## src/rtl/block_instr_fetch.sv

```systemverilog
`default_nettype none
// ============================================================================
// Module   : block_instr_fetch
// Purpose  : Per-sample instruction sequencer for one DSP block. On each
//            accepted sample tick it walks instruction memory from address 0
//            to len-1 and presents one word per cycle to the decoder. A
//            2-entry buffer (output register + skid) absorbs the 1-cycle RAM
//            read latency so downstream stalls never lose or repeat a word.
// Ports    : clk, reset          clock, asynchronous active-high reset
//            sample_tick         one-cycle pulse, starts a program run
//            prog_len            program length, sampled on accepted tick
//            mem_addr/mem_rd_en  instruction RAM read request
//            mem_rdata           RAM data, valid the cycle after mem_rd_en
//            instr/instr_pc      word and its address to the decoder
//            instr_valid, stall  presentation handshake
//            busy, done          run in progress / one-cycle completion pulse
//            overrun             sticky: tick seen while busy
//            clear_overrun       clears overrun (a same-cycle set wins)
// Revision : 1.0  initial release
// ============================================================================
module block_instr_fetch #(
  parameter int INSTR_WIDTH = 32,
  parameter int ADDR_WIDTH  = 8
) (
  input  logic                   clk,
  input  logic                   reset,
  input  logic                   sample_tick,
  input  logic [ADDR_WIDTH:0]    prog_len,
  output logic [ADDR_WIDTH-1:0]  mem_addr,
  output logic                   mem_rd_en,
  input  logic [INSTR_WIDTH-1:0] mem_rdata,
  output logic [INSTR_WIDTH-1:0] instr,
  output logic [ADDR_WIDTH-1:0]  instr_pc,
  output logic                   instr_valid,
  input  logic                   stall,
  output logic                   busy,
  output logic                   done,
  output logic                   overrun,
  input  logic                   clear_overrun
);

  localparam logic [0:0] c_st_idle = 1'b0;
  localparam logic [0:0] c_st_run  = 1'b1;

  localparam logic [ADDR_WIDTH:0] c_max_len = {1'b1, {ADDR_WIDTH{1'b0}}};
  localparam logic [ADDR_WIDTH:0] c_one     = {{ADDR_WIDTH{1'b0}}, 1'b1};
  localparam logic [ADDR_WIDTH:0] c_zero    = '0;

  logic [0:0]             r_state;
  logic [ADDR_WIDTH:0]    r_len;
  logic [ADDR_WIDTH:0]    r_issue_ptr;
  logic [ADDR_WIDTH:0]    r_xfer_cnt;
  logic                   r_inflight;
  logic [ADDR_WIDTH-1:0]  r_inflight_pc;
  logic                   r_out_valid;
  logic [INSTR_WIDTH-1:0] r_out_data;
  logic [ADDR_WIDTH-1:0]  r_out_pc;
  logic                   r_skid_valid;
  logic [INSTR_WIDTH-1:0] r_skid_data;
  logic [ADDR_WIDTH-1:0]  r_skid_pc;
  logic                   r_done;
  logic                   r_overrun;

  logic                   w_xfer;
  logic [1:0]             w_pending;
  logic                   w_room;
  logic                   w_issue;
  logic                   w_last;
  logic [ADDR_WIDTH:0]    w_len_in;

  logic                   w_out_valid_n;
  logic [INSTR_WIDTH-1:0] w_out_data_n;
  logic [ADDR_WIDTH-1:0]  w_out_pc_n;
  logic                   w_skid_valid_n;
  logic [INSTR_WIDTH-1:0] w_skid_data_n;
  logic [ADDR_WIDTH-1:0]  w_skid_pc_n;

  // The head of the queue is the output register when it is full; otherwise
  // the word returning from RAM is presented straight through, which is what
  // gives pc 0 two cycles after the tick and one word per cycle thereafter.
  assign instr_valid = r_out_valid | r_inflight;
  assign instr       = r_out_valid ? r_out_data :
                       (r_inflight ? mem_rdata : '0);
  assign instr_pc    = r_out_valid ? r_out_pc :
                       (r_inflight ? r_inflight_pc : '0);

  assign w_xfer    = instr_valid & ~stall;
  // Words buffered plus the one in flight; never exceeds 2 by construction.
  assign w_pending = {1'b0, r_out_valid} + {1'b0, r_skid_valid} + {1'b0, r_inflight};
  assign w_room    = w_pending < (2'd2 + {1'b0, w_xfer});
  assign w_issue   = (r_state == c_st_run) && (r_issue_ptr < r_len) && w_room;
  assign w_last    = w_xfer && ((r_xfer_cnt + c_one) == r_len);
  assign w_len_in  = (prog_len > c_max_len) ? c_max_len : prog_len;

  assign mem_addr  = r_issue_ptr[ADDR_WIDTH-1:0];
  assign mem_rd_en = w_issue;
  assign busy      = (r_state == c_st_run);
  assign done      = r_done;
  assign overrun   = r_overrun;

  // FIFO update: pop the head on a transfer, then compact what remains
  // (output register, skid, returning word) into the two storage slots.
  always_comb begin
    w_out_valid_n  = r_out_valid;
    w_out_data_n   = r_out_data;
    w_out_pc_n     = r_out_pc;
    w_skid_valid_n = r_skid_valid;
    w_skid_data_n  = r_skid_data;
    w_skid_pc_n    = r_skid_pc;
    if (r_out_valid) begin
      if (w_xfer) begin
        if (r_skid_valid) begin
          w_out_data_n   = r_skid_data;
          w_out_pc_n     = r_skid_pc;
          w_skid_valid_n = r_inflight;
          w_skid_data_n  = mem_rdata;
          w_skid_pc_n    = r_inflight_pc;
        end else if (r_inflight) begin
          w_out_data_n   = mem_rdata;
          w_out_pc_n     = r_inflight_pc;
        end else begin
          w_out_valid_n  = 1'b0;
        end
      end else if (r_inflight) begin
        w_skid_valid_n = 1'b1;
        w_skid_data_n  = mem_rdata;
        w_skid_pc_n    = r_inflight_pc;
      end
    end else if (r_inflight && !w_xfer) begin
      // Bypassed word was stalled: park it so it stays stable.
      w_out_valid_n = 1'b1;
      w_out_data_n  = mem_rdata;
      w_out_pc_n    = r_inflight_pc;
    end
  end

  always_ff @(posedge clk or posedge reset) begin
    if (reset) begin
      r_out_valid  <= 1'b0;
      r_out_data   <= '0;
      r_out_pc     <= '0;
      r_skid_valid <= 1'b0;
      r_skid_data  <= '0;
      r_skid_pc    <= '0;
    end else begin
      r_out_valid  <= w_out_valid_n;
      r_out_data   <= w_out_data_n;
      r_out_pc     <= w_out_pc_n;
      r_skid_valid <= w_skid_valid_n;
      r_skid_data  <= w_skid_data_n;
      r_skid_pc    <= w_skid_pc_n;
    end
  end

  always_ff @(posedge clk or posedge reset) begin
    if (reset) begin
      r_state       <= c_st_idle;
      r_len         <= c_zero;
      r_issue_ptr   <= c_zero;
      r_xfer_cnt    <= c_zero;
      r_inflight    <= 1'b0;
      r_inflight_pc <= '0;
      r_done        <= 1'b0;
      r_overrun     <= 1'b0;
    end else begin
      r_done     <= 1'b0;
      r_inflight <= w_issue;
      if (w_issue) begin
        r_inflight_pc <= mem_addr;
        r_issue_ptr   <= r_issue_ptr + c_one;
      end
      if (w_xfer) begin
        r_xfer_cnt <= r_xfer_cnt + c_one;
      end
      case (r_state)
        c_st_idle: begin
          if (sample_tick) begin
            r_len       <= w_len_in;
            r_issue_ptr <= c_zero;
            r_xfer_cnt  <= c_zero;
            if (w_len_in == c_zero) begin
              r_done <= 1'b1;
            end else begin
              r_state <= c_st_run;
            end
          end
        end
        default: begin
          if (w_last) begin
            r_state <= c_st_idle;
            r_done  <= 1'b1;
          end
        end
      endcase
      if (sample_tick && (r_state == c_st_run)) begin
        r_overrun <= 1'b1;
      end else if (clear_overrun) begin
        r_overrun <= 1'b0;
      end
    end
  end

endmodule
`default_nettype wire

```

## config.mk

```make
export PLATFORM = asap7
export DESIGN_NAME = block_instr_fetch
export DESIGN_NICKNAME = d
export VERILOG_FILES = /design/src/rtl/block_instr_fetch.sv
export SDC_FILE = /design/constraint.sdc
export NUM_CORES = 1
export LEC_CHECK = 0
export CAP_MARGIN = 40
export CORE_ASPECT_RATIO = 0.5
export CORE_UTILIZATION = 40
export CORNER = BC
export CTS_BUF_LIST = BUFx2_ASAP7_75t_R BUFx4_ASAP7_75t_R BUFx8_ASAP7_75t_R
export DETAILED_ROUTE_END_ITERATION = 7
export DONT_BUFFER_PORTS = 1
export MAX_ROUTING_LAYER = M5
export PLACE_DENSITY_LB_ADDON = 0.05
export SETUP_SLACK_MARGIN = 20.0
export SLEW_MARGIN = 25
export SYNTH_ARGS = -nofsm -noshare
export SYNTH_HDL_FRONTEND = slang
export SYNTH_SLANG_ARGS = --single-unit
```

## constraint.sdc

```tcl
# times in ps, capacitances in fF
create_clock -name clk -period 260 [get_ports clk]
set_input_delay 0 -clock clk [delete_from_list [all_inputs] [get_ports clk]]
set_output_delay 0 -clock clk [all_outputs]
set_load 1 [all_outputs]
```

# After elaboration in Yosys (flattened, before gate mapping)
# Index checks and enable logic that the tools add are counted.
# W data, S select, Z words.
dict set report totals {
  wordCells 87
  output_inout_bits 53
  regBits 121
}
dict set report classes {
  n_bitwise 4
  add_sub_neg 5
  n_mux 43
  order_cmp 3
  eq_ne 4
  n_reduce_logical 14
}
# operator n
set op_table {}
lappend op_table {{$mux W32} 9}
lappend op_table {{$mux W8} 9}
lappend op_table {{$mux W9} 7}
lappend op_table {{$add A9 B1 Y9 const B} 2}
lappend op_table {{$mux W1} 18}
lappend op_table {{$eq A9 B9 Y1} 1}
lappend op_table {{$gt A9 B9 Y1 const B} 1}
lappend op_table {{$logic_not A9 Y1} 1}
lappend op_table {{$lt A9 B9 Y1} 1}
lappend op_table {{$reduce_and A3 Y1} 2}
lappend op_table {{$reduce_bool A2 Y1} 3}
lappend op_table {{$logic_and A1 B1 Y1} 5}
lappend op_table {{$reduce_and A2 Y1} 2}
lappend op_table {{$ne A3 B2 Y1 const B} 1}
lappend op_table {{$add A1 B1 Y2} 1}
lappend op_table {{$add A2 B1 Y2} 1}
lappend op_table {{$add A2 B1 Y2 const A} 1}
lappend op_table {{$lt A2 B2 Y1} 1}
lappend op_table {{$ne A2 B1 Y1 const B} 1}
lappend op_table {{$ne A2 B2 Y1 const B} 1}
lappend op_table {{$not A1 Y1} 2}
lappend op_table {{$and A1 B1 Y1} 1}
lappend op_table {{$logic_not A1 Y1} 1}
lappend op_table {{$or A1 B1 Y1} 1}

# Logic depth before layout (Yosys ltp)
# Gate-level depths: netlist (run 1).
dict set report logic_depth {
  ltp_word 8
  ltp_mapped 10
  ltp_nobuf 8
}

# Worst setup path before layout (run 1)
# Ideal clock, no wire load.
dict set report synth_path {
  path_type {register to register}
  from {register r_xfer_cnt[2]}
  to {register r_done, in the netlist done}
  setup_slack_ps 23.8
  required_time_ps 245.3
  path_buffers 0
  stages_incl_launch_ff 8
  arrival_time_ps 221.6
  setup_ps 14.7
  cell_sequence {DFFASRHQNx1 -> OR4x2 -> OR3x2 -> XOR2x2 -> AND3x1 -> AO21x1 -> AND5x1 -> AO21x2}
}
dict set report synth_between {
  elab_chain_cells 5
}
# item line_no
set synth_lines {}
lappend synth_lines {{start: declaration} 52} ;# logic [ADDR_WIDTH:0] r_xfer_cnt;
lappend synth_lines {{start signal: assignment} 160} ;# r_xfer_cnt <= c_zero;
lappend synth_lines {{start signal: assignment} 173} ;# r_xfer_cnt <= r_xfer_cnt + c_one;
lappend synth_lines {{start signal: assignment} 180} ;# r_xfer_cnt <= c_zero;
lappend synth_lines {{$add A9 B1 Y9} 92} ;# assign w_last = w_xfer && ((r_xfer_cnt + c_one) == r_len);
lappend synth_lines {{$eq A9 B9 Y1} 92}
lappend synth_lines {{$logic_and A1 B1 Y1} 92}
lappend synth_lines {{$mux W1} 189} ;# if (w_last) begin
lappend synth_lines {{$mux W1} 175} ;# case (r_state)
lappend synth_lines {{end signal: assignment} 166} ;# r_done <= 1'b0;
lappend synth_lines {{end signal: assignment} 182} ;# r_done <= 1'b1;
lappend synth_lines {{end signal: assignment} 191} ;# r_done <= 1'b1;
lappend synth_lines {{end: declaration} 61} ;# logic r_done;
# No other way between the ends.
# A chain may end at the register's enable or synchronous reset.

# Worst setup path in the final report (run 1)
dict set report layout_path {
  from {register r_out_valid}
  to {register r_out_data[17]}
}
dict set report layout_between {
  elab_chain_cells 6
  elab_cells_between_ends 9
  cone_classes {2 x eq/ne; 1 x mux; 2 x bitwise; 4 x reduce/logical}
}
# item line_no
set layout_lines {}
lappend layout_lines {{start: declaration} 55} ;# logic r_out_valid;
lappend layout_lines {{start signal: assignment} 146} ;# r_out_valid <= w_out_valid_n;
lappend layout_lines {{$or A1 B1 Y1} 81} ;# assign instr_valid = r_out_valid | r_inflight;
lappend layout_lines {{$and A1 B1 Y1} 87} ;# assign w_xfer = instr_valid & ~stall;
lappend layout_lines {{$logic_not A1 Y1} 129} ;# end else if (r_inflight && !w_xfer) begin
lappend layout_lines {{$logic_and A1 B1 Y1} 129}
lappend layout_lines {{$reduce_bool A2 Y1 (no line)} n/a}
lappend layout_lines {{$reduce_and A3 Y1 (no line)} n/a}
lappend layout_lines {{end signal: assignment} 147} ;# r_out_data <= w_out_data_n;
lappend layout_lines {{end: declaration} 56} ;# logic [INSTR_WIDTH-1:0] r_out_data;
# Several ways; a longest one is shown, not always the timed one.

==> reports/metrics.cfg, run 1 <==
[timing]
clock-skew-final_ps=2.55
slew_violations=0
worst_pin_slew_ps=140
slew_headroom_pct=56.3
fin_tns_setup_ps=0
setup_slack_ps=28.9
hold_viol=0
post-route-min-period_ps=231
fmax_mhz=4330
fin_crit_sh_pct=88.9
rsz0062_at_grt=false
setup_viol=0

[placed_design]
gp_congestion=0.585
dp_hpwl_mm=1.30
place_area_um2=102
io_buffer_count=0
dp_slack_ps=32.4

[grt]
grt_util_all_layers_pct=11.2
grt_max_degree=81
grt_pass1_vias=6711
overflow=0
grt_pass1_wl_mm=3.41

[critical_path]
crit_top_cell=BUFx3
crit_arrival_ps=273
cp-end-kind=flop
r2r_end=r_out_data[17]
start_kind=flop
reg2reg_from=r_out_valid
critPathSlowestCell=DFFASRHQNx1
slowest_delay_ps=54
rrSetupSlack_ps=29
path_cells=BUFx3 -> INVx1 -> AOI21x1 -> BUFx3 -> OA211x2 -> AO21x1
ff2ff_path_depth=6
critPathRequiredTime_ps=302
path_class=flop to flop
crit_fanout=40

[pwr]
p_leak_nw=65.1
vdd_drop_max_mv=9.16
p_per_area_mw_per_mm2=18700

[detailed_routing]
drcViolationCount=0
first_iter_violations=158
dr.pass1.iters=4
wl_per_cell_um=2.00
ant_nets=0
wl_m2_um=857
dr_wl_m3_mm=1.03
avgViaCountPerCell=6.75
drt_wl_total_mm=2.11
routed-wl-m4_um=142
via_count=7119

[die]
row_count=40
die_h_um=13.0
initial_core_util_pct=40.8
coreArea_um2=236
ios=99
die_area_um2=311
dieWidth_um=23.9

[worst_hold_path]
hold_start=mem_rdata[7]
min_path_type=primary input to flop
min_to=r_skid_data[7]
worstHoldPathCells=5

[flow_run]
maxCapViolations=0

[yosys]
synth_cell_type_count=38
syn_area_per_cell_um2=0.143
syn_area_um2=96.3
ys_seq_area_share_pct=47.6
synth_warnings=1
ys_ff_latch=121
synth_cells=675

[finish]
drive_above_1_share_pct=39.8
final_util_pct=50.6
final_nets=1012
num-fill-cells=1290
syn2layout_area_growth_pct=24.1
n_antenna_cell=0
final_area_um2=119

[clock_tree]
htree_levels=4
cts-resized-gates=0
numCtsBuffers=17
cts_tree=built
clk_pin_slew_ps=12
cts.sinks=121
postCtsSetupRepairBufs=0
cts-root-buf=BUFx8
cts_buffer_depth=2
hold_buffers=175
clk_latency_ps=47

[status]
status=completed

layer usage:
layer | track usage, % | share of wire, %
M7 | - | 0
M6 | - | 0
M5 | 2.74 | 4.0
M4 | 3.05 | 6.7
M3 | 17.1 | 49
M2 | 19.2 | 41
sequential cells by signal, indices dropped and copies added (netlist names):
name / count
r_inflight_pc: 8
busy: 1
r_len: 9
r_out_pc: 8
r_xfer_cnt: 9
r_skid_valid: 1
r_out_data: 32
r_inflight: 1
r_skid_data: 32
overrun: 1
done: 1
r_skid_pc: 8
r_issue_ptr: 9
r_out_valid: 1
final cells by class:
| type | instances | area (um2) | share of cell area [%] |
|---|---|---|---|
| Sequential cell | 121 | 45.9 | 38.4 |
| Multi-Input combinational cell | 417 | 42.5 | 35.6 |
| Timing Repair Buffer | 208 | 15.8 | 13.3 |
| Tie cell | 121 | 5.29 | 4.43 |
| Clock buffer | 24 | 3.79 | 3.17 |
| Inverter | 80 | 3.60 | 3.01 |
| Tap cell | 80 | 2.33 | 1.95 |
| Clock inverter | 4 | 0.248 | 0.207 |
stage by stage:
stage / instances / hold WS (ps) / total power [W]
floorplan: 795 / -4.90 / 0.00149
finish: 1055 / 3.75 / 0.00224
detailed placement: 838 / -4.65 / 0.00154
CTS: 1041 / -11.3 / 0.00224
global route: 1055 / 0.653 / 0.00232
global placement: 837 / -4.66 / 0.00153
Yosys cell counts:
| master | instances | area share (%) |
|---|---|---|
| DFFASRHQNx1 | 121 | 48 |
| NAND2x1 | 97 | 8.8 |
| INVx1 | 77 | 3.5 |
| AO21x1 | 76 | 6.9 |
| OA21x2 | 55 | 5.8 |
| BUFx2 | 51 | 3.9 |
| OA211x2 | 48 | 5.8 |
| AND3x1 | 35 | 3.2 |
| AO22x1 | 26 | 3.5 |
| XNOR2x2 | 10 | 1.7 |
| OAI21x1 | 9 | 1.1 |
| AND2x2 | 8 | 0.73 |
| XOR2x2 | 8 | 1.3 |
| OR2x2 | 6 | 0.55 |
| OR3x1 | 6 | 0.55 |
| NOR2x1 | 5 | 0.45 |
| OR4x1 | 4 | 0.42 |
| AOI21x1 | 3 | 0.36 |
| AO21x2 | 2 | 0.21 |
| AOI211x1 | 2 | 0.36 |
| BUFx3 | 2 | 0.18 |
| BUFx6f | 2 | 0.30 |
| INVx3 | 2 | 0.15 |
| MAJx2 | 2 | 0.27 |
| OR2x4 | 2 | 0.24 |
| OR3x2 | 2 | 0.21 |
| OR4x2 | 2 | 0.24 |
| OR5x1 | 2 | 0.24 |
| AND5x1 | 1 | 0.12 |
| AOI221x1 | 1 | 0.21 |
| AOI22x1 | 1 | 0.15 |
| BUFx4f | 1 | 0.12 |
| INVx2 | 1 | 0.061 |
| NOR2x2 | 1 | 0.15 |
| OA22x2 | 1 | 0.15 |
| OAI22x1 | 1 | 0.15 |
| TIEHIx1 | 1 | 0.045 |
| XNOR2x1 | 1 | 0.18 |
cells in the final DEF, fill, tap and decap left out, types with 8 or more instances in the layout:
master,instances
BUFx2,193
DFFASRHQNx1,121
TIEHIx1,121
NAND2x1,97
INVx1,76
AO21x1,75
OA21x2,55
OA211x2,48
AND3x1,35
AO22x1,26
BUFx8,20
BUFx3,15
XNOR2x2,10
OAI21x1,9
AND2x2,8
XOR2x2,8
where the power goes:
group	internal [W]	leakage (nW)	switching (W)	total, W
Sequential	0.000886	14.0	0.000102	0.000988
Clock	0.000370	3.36	0.000261	0.000631
Combinational	0.000339	47.7	0.000281	0.000619
worst max path at each step:
stage / from / endpoint / cells after the start
detailed placement: r_xfer_cnt[3] / done / 7
floorplan: r_xfer_cnt[2] / done / 7
global placement: r_xfer_cnt[3] / done / 7
finish: r_out_valid / r_out_data[17] / 6
global route: r_out_valid / r_out_data[31] / 6
CTS: r_xfer_cnt[3] / done / 7
critical path, delay by kind of cell, from the launching register on:
| family | cells | cell delay (ps) |
|---|---|---|
| DFF | 1 | 54 |
| AOI/OAI and AO/OA | 3 | 69 |
| buffers and inverters | 3 | 94 |
logic make-up after synthesis:
kind of cell	count (synthesis)	share of synthesized area (%)
and+or+nand+nor	171	15.9
adders and majority gates	2	0.273
xor gates and xnor gates	19	3.18
AOI/OAI and AO/OA	225	24.8
buffers and inverters	136	8.18
other	1	0.0454
DFF	121	47.6
(Power assumes the default switching activity.)
==> inputs of run 2 (changes only) <==
CORE_UTILIZATION = 55   (was 40)
==> run 2 against run 1 <==
Effect of this change:
- global-route usage is 2.7 points higher
- register-to-register slack worse by 3 ps
- power increased by 2.0%
- utilization rose by 22 points
- setup slack worse by 2.6 ps
- flip-flop and latch count did not move
- via count increased by 7.2%
- count of clock-buffer cells in the layout shrank 2
- critical path depth is 2 higher
- die area down 24%
- critical endpoint is now busy
==> reports/metrics.cfg, run 2 (synthesized netlist as in run 1, its figures left out) <==
[die]
die_h_um=11.4  ; -12%
dieWidth_um=20.7  ; -13%
ios=99  ; unchanged
die_area_um2=235  ; -24%
row_count=34  ; -15%
coreArea_um2=172  ; -27%
initial_core_util_pct=56.1  ; +15 points

[finish]
final_common_cell=BUFx2
multiInputGateArea_um2=42.6  ; +0.14%
drive_above_1_share_pct=44.2  ; +4.4 points
final_util_pct=72.9  ; +22 points
final_nets=1086  ; +7.3%
n_antenna_cell=0  ; unchanged
syn2layout_area_growth_pct=29.8
num-fill-cells=868  ; -33%
final_cell_mix=BUFx2 (259), DFFASRHQNx1 (121), TIEHIx1 (121), NAND2x1 (96), INVx1 (76)
largestRegisters=r_out_data x32, r_skid_data x32
regArea_um2=45.9  ; unchanged

[detailed_routing]
wl_per_cell_um=1.86  ; -7.2%
drt_wl_total_mm=2.08  ; -1.6%
dr.pass1.iters=4  ; unchanged
first_iter_violations=187  ; +18%
ant_nets=0  ; unchanged
via_count=7630  ; +7.2%
avgViaCountPerCell=6.82  ; +1.0%
drcViolationCount=0  ; unchanged

[critical_path]
cp-end-kind=flop
critPathRequiredTime_ps=311  ; +9 ps
start_kind=flop
crit_arrival_ps=285  ; +12 ps
worstSetupStartpoint=r_xfer_cnt[3]
crit_fanout=5  ; -88%
reg2reg_from=r_xfer_cnt[3]
path_class=flop to flop

[timing]
fin_crit_sh_pct=89.9  ; +1.0 points
fmax_mhz=4280  ; -1.1%
setup_viol=0  ; unchanged
clock-skew-final_ps=3.37  ; +0.827 ps
rsz0062_at_grt=false
worst_pin_slew_ps=154  ; +13.9 ps
hold_viol=0  ; unchanged
post-route-min-period_ps=234  ; +2.62 ps
fin_tns_setup_ps=0  ; unchanged
slew_headroom_pct=51.9  ; -4.3 points
slew_violations=0  ; unchanged
holdWs_ps=1.53  ; -2.22 ps

[pwr]
p_leak_nw=70.3  ; +8.0%
p_per_area_mw_per_mm2=18300  ; -2.5%
vdd_drop_max_mv=5.29  ; -42%
combPwrFrac_pct=28.7  ; +1.0 points
power.share.clock_pct=28.0  ; -0.2 points
p_sw_share_pct=29.5  ; +0.75 points
seqPwrFrac_pct=43.3  ; -0.8 points
power.total_w=0.00228  ; +2.0%
p_int_w=0.00161  ; +0.87%
switching_power_w=0.000674  ; +4.6%

[clock_tree]
cts-root-buf=BUFx4
cts.sinks=121  ; unchanged
numCtsBuffers=17  ; unchanged
cts_buffer_depth=2  ; unchanged
cts_tree=built
htree_levels=4  ; unchanged
clk_latency_ps=57  ; +11 ps
clk_pin_slew_ps=12  ; about the same

[status]
status=completed

[grt]
grt_pass1_wl_mm=3.24  ; -5.1%
overflow=0  ; unchanged
grt_pass1_vias=6717  ; +0.089%
grt_max_degree=81  ; unchanged
grt_util_all_layers_pct=13.9  ; +2.7 points

[worst_hold_path]
min_path_type=primary input to flop
hold_start=sample_tick

[placed_design]
dp_hpwl_mm=1.22  ; -5.7%
gp_congestion=0.578  ; -1.3%
io_buffer_count=0  ; unchanged

[flow_run]
maxCapViolations=0  ; unchanged

-- run 2: cell types whose count changed in the layout (fill, tap and decap cells not counted) --
cell     before  now
BUFx2       193  259
BUFx6f        3    6
INVx4         0    3
BUFx3        15   17
BUFx4         0    2
BUFx8        20   19
INVx2         4    5
NAND2x1      97   96
NAND2x2       0    1
-- run 2: through the flow --
step                std cells  worst slack [ps]  area, um2
detailed placement        828              32.1        102
global route             1119              21.0        125
global placement          827              36.1        101
floorplan                 795              23.8        102
CTS                      1034              27.3        119
finish                   1119              26.2        125
-- run 2: worst max-delay path, cell delays in order (launching register included) --
cell and delay [ps]:
DFFASRHQNx1 44, OR4x2 39, OR3x2 31, XOR2x2 26, AND3x1 18, AO21x1 12
AND5x1 33, NOR2x1 10, BUFx2 14
-- run 2: final timing paths --
kind,slack [ps],cells after the start,end
max in group asynchronous,141,8,r_xfer_cnt[1]
min reg2reg,44,1,r_issue_ptr[8]
max reg2reg,26,8,busy
max,26,8,busy
min in group asynchronous,6,6,r_out_data[19]
min,2,4,r_xfer_cnt[6]
-- run 2: per-layer routing --
metal | up-vias | wire, um | track usage, %
M7 | - | 0 | -
M3 | 423 | 1020 | 21.2
M5 | 0 | 64 | 2.93
M4 | 70 | 205 | 3.68
M1 | 2876 | - | -
M2 | 4261 | 787 | 24.4
M6 | 0 | 0 | -
-- run 2: layout make-up --
type | count | share of cell area [%]
flip-flops and latches | 121 | 36.7
tie cells | 121 | 4.23
clock buffers | 22 | 2.86
well taps | 68 | 1.59
repair buffers | 282 | 17.2
inverters | 80 | 2.88
clock inverters | 8 | 0.455
multi-input cells | 417 | 34.1
-- run 2: timing repair --
action | 4_1_cts | 5_1_grt
hold endpoints to repair | 209 | 81
hold buffers | 174 | 83
setup buffers | 2 | 2
endpoints found under the setup margin | 23 | 12
gates resized for setup | 1 | 1
cloned | 0 | 0
-- run 2: power by group through the flow --
stage | Combinational (W) | Sequential (W) | Clock, W
2_1_floorplan | 0.000496 | 0.000998 | 0
3_3_place_gp | 0.000530 | 0.000998 | 0
3_5_place_dp | 0.000537 | 0.00100 | 0
4_1_cts | 0.000613 | 0.000987 | 0.000642
5_1_grt | 0.000688 | 0.000998 | 0.000664
6_report | 0.000655 | 0.000988 | 0.000638
==> inputs of run 3 (changes only) <==
ABC_AREA = 1   (was not set)
PLACE_DENSITY = 0.79   (was not set)
PLACE_DENSITY_LB_ADDON = not set   (was 0.05)
==> run 3 against run 2 <==
Effect of this change:
- register-to-register slack barely moved
- sequential power rose by 40%
- synthesized area rose by 7.3%
- clock skew rose by 0.55 ps
- wire length rose by 14%
- setup slack got worse by 3.9 ps
- combinational power rose to 3.9 times the previous value
- first-iteration DRC count fell by 10%
- critical endpoint is now mem_rd_en
- highest routed layer unchanged
==> reports/metrics.cfg, run 3 <==
[critical_path]
critPathSlowestCell=DFFASRHQNx1
slowest_delay_ps=45  ; about the same
critPathRequiredTime_ps=260  ; -51 ps
path_class=flop to output pin
crit_fanout=21  ; +16
r2r_end=r_xfer_cnt[8]
path_cells=INVx1 -> AO22x1 -> NAND2x1 -> AOI21x1 -> OAI21x1 -> AOI21x1 -> NAND2x1 -> BUFx6f -> INVx1
reg2reg_from=r_xfer_cnt[2]
cp_top_family=compound AO/OA/AOI/OAI gates
ff2ff_path_depth=10  ; +2
rrSetupSlack_ps=27  ; about the same
start_kind=flop
cp-end-kind=output pin
crit_arrival_ps=238  ; -48 ps
path_buf_inv=3  ; +2

[detailed_routing]
wl_per_cell_um=1.92  ; +3.4%
avgViaCountPerCell=6.71  ; -1.6%
ant_nets=0  ; unchanged
drcViolationCount=0  ; unchanged
drt_wl_total_mm=2.37  ; +14%
dr.pass1.iters=4  ; unchanged
first_iter_violations=168  ; -10%
via_count=8262  ; +8.3%

[finish]
multiInputGateArea_um2=49.5  ; +16%
final_common_cell=BUFx2
final_util_pct=73.9  ; +1.0 points
drive_above_1_share_pct=35.2  ; -9.0 points
syn2layout_area_growth_pct=30.7
final_nets=1195  ; +10%
num-fill-cells=807  ; -7.0%
final_cell_mix=BUFx2 (263), NOR2x1 (131), AO21x1 (121), DFFASRHQNx1 (121), TIEHIx1 (121)
largestRegisters=r_out_data x32, r_skid_data x32
n_antenna_cell=0  ; unchanged
regArea_um2=45.9  ; unchanged
final_area_um2=135  ; +8.0%

[pwr]
p_int_w=0.00265  ; +65%
combPwrFrac_pct=55.4  ; +27 points
power.share.clock_pct=14.4  ; -14 points
p_leak_nw=65.4  ; -6.9%
switching_power_w=0.00193  ; +190%
p_sw_share_pct=42.1  ; +13 points
seqPwrFrac_pct=30.2  ; -13 points
p_per_area_mw_per_mm2=33900  ; +86%
vdd_drop_max_mv=11.4  ; +110%

[worst_hold_path]
worstHoldPathCells=6  ; +2
hold_start=mem_rdata[30]
min_to=r_skid_data[30]
min_path_type=primary input to flop

[timing]
setup_viol=0  ; unchanged
fin_tns_setup_ps=0  ; unchanged
clock-skew-final_ps=3.92  ; +0.548 ps
setup_slack_ps=22.4  ; -3.88 ps
hold_viol=0  ; unchanged
post-route-min-period_ps=238  ; +3.88 ps
rsz0062_at_grt=true
holdWs_ps=3.48  ; +1.95 ps
fin_crit_sh_pct=91.4  ; +1.5 points
fmax_mhz=4210  ; -1.6%
slew_headroom_pct=51.0  ; -0.99 points
slew_violations=0  ; unchanged
worst_pin_slew_ps=157  ; +3.17 ps

[grt]
grt_pass1_vias=7390  ; +10%
grt_pass1_wl_mm=3.54  ; +9.4%
overflow=0  ; unchanged
grt_max_degree=68  ; -16%
grt_util_all_layers_pct=14.2  ; +0.29 points

[status]
status=completed

[yosys]
ys_ff_latch=121  ; unchanged
synth_cells=751  ; +11%
yosysMostFrequentCell=NOR2x1
syn_area_per_cell_um2=0.138  ; -3.6%
syn_area_um2=103  ; +7.3%
synthArstFlopShare_pct=100  ; unchanged
yosys-top-cells-area=DFFASRHQNx1 (44%), NOR2x1 (11%), AO21x1 (10%), AO22x1 (6.5%), NAND2x1 (4.8%)
synthTopCellsByCount=NOR2x1 (133), AO21x1 (121), DFFASRHQNx1 (121), INVx1 (94), NAND2x1 (57)
synth_top_flop_cell=DFFASRHQNx1
ys_seq_area_share_pct=44.4  ; -3.2 points
synth_cell_type_count=32  ; -16%
synth_warnings=1  ; unchanged
synthDominantCellAreaShare_pct=44.4  ; -3.2 points
yosysTopAreaCell=DFFASRHQNx1

[clock_tree]
cts_tree=built
clk_pin_slew_ps=14  ; +2 ps
htree_levels=4  ; unchanged
cts.sinks=121  ; unchanged
clk_latency_ps=58  ; about the same
numCtsBuffers=17  ; unchanged
cts-root-buf=BUFx4
cts_buffer_depth=2  ; unchanged

[die]
ios=99  ; unchanged
row_count=35  ; +2.9%
die_h_um=11.7  ; +2.9%
dieWidth_um=21.4  ; +3.2%
initial_core_util_pct=56.5  ; +0.41 points
coreArea_um2=183  ; +6.5%
die_area_um2=250  ; +6.3%

[placed_design]
place_area_um2=109  ; +7.2%
io_buffer_count=0  ; unchanged
dp_slack_ps=19.0  ; -13.0 ps
dp_hpwl_mm=1.34  ; +10%
gp_congestion=0.597  ; +3.4%

[flow_run]
maxCapViolations=0  ; unchanged

run 3: cell count changes after synthesis, moves of 15 or more:
cell / before / now
AO22x1: 26 / 51
OA21x2: 55 / 3
NAND2x1: 97 / 57
AND3x1: 35 / 3
AO21x1: 76 / 121
NOR2x1: 5 / 133
OA211x2: 48 / 16
AOI21x1: 3 / 18
INVx1: 77 / 94
run 3: kinds of logic after synthesis:
family          synth area share (%)
compound gates                  23.8
xor+xnor                        1.71
fa+ha+maj                      0.127
buf+inv                         7.78
flops                           44.4
other cells                   0.0423
simple gates                    22.1
run 3: cell type report:
type | count | share of cell area, %
multi-input combinational | 483 | 36.6
tap | 70 | 1.51
sequential | 121 | 34.0
inverter | 95 | 3.19
clock buffer | 19 | 2.33
tie | 121 | 3.92
clock inverter | 13 | 0.864
timing repair buffer | 310 | 17.6
run 3: worst register-to-register path: stages, from the launching register on:
cell	delay (ps)
DFFASRHQNx1	53
INVx2	17
NAND2x2	21
NOR2x2	16
NAND2x2	18
NOR2x2	12
NAND2x2	17
NOR2x2	12
NAND2x1	17
AO21x1	16
AND3x2	19
run 3: repair_timing:
| item | in CTS | in global routing |
|---|---|---|
| pin swaps | 0 | 1 |
| hold buffers | 196 | 66 |
| setup endpoints to repair | 3 | 4 |
| gates resized for setup | 8 | 2 |
| setup buffers | 18 | 10 |
| endpoints found under the hold margin | 214 | 42 |
run 3: through the flow:
| stage | instances | power, W |
|---|---|---|
| floorplan | 871 | 0.00337 |
| CTS | 1156 | 0.00449 |
| finish | 1232 | 0.00458 |
| detailed placement | 910 | 0.00354 |
| global route | 1232 | 0.00473 |
| global placement | 910 | 0.00350 |
run 3: worst max-delay path by stage:
stage | start | endpoint | slack [ps] | cells past startpoint
after global routing | r_issue_ptr[1] | mem_rd_en | 13 | 9
after floorplan | r_xfer_cnt[2] | busy | 26 | 10
after CTS | r_issue_ptr[0] | mem_rd_en | 20 | 8
after global placement | r_xfer_cnt[2] | r_xfer_cnt[8] | 25 | 10
after detailed placement | r_out_valid | r_issue_ptr[1] | 19 | 7
final | r_len[0] | mem_rd_en | 22 | 9
run 3: power by group through the flow:
stage	clock network (W)	registers (W)	logic (W)
6_report	0.000661	0.00138	0.00254
5_1_grt	0.000688	0.00140	0.00264
4_1_cts	0.000665	0.00138	0.00244
3_5_place_dp	0	0.00143	0.00211
3_3_place_gp	0	0.00142	0.00208
2_1_floorplan	0	0.00137	0.00200
run 3: per-layer routing:
metal | vias up | GRT usage [%] | wire [um]
M7 | - | - | 0
M6 | 0 | - | 0
M5 | 0 | 2.97 | 79
M4 | 83 | 3.40 | 255
M3 | 560 | 23.0 | 1240
M2 | 4490 | 23.7 | 794
M1 | 3129 | - | -
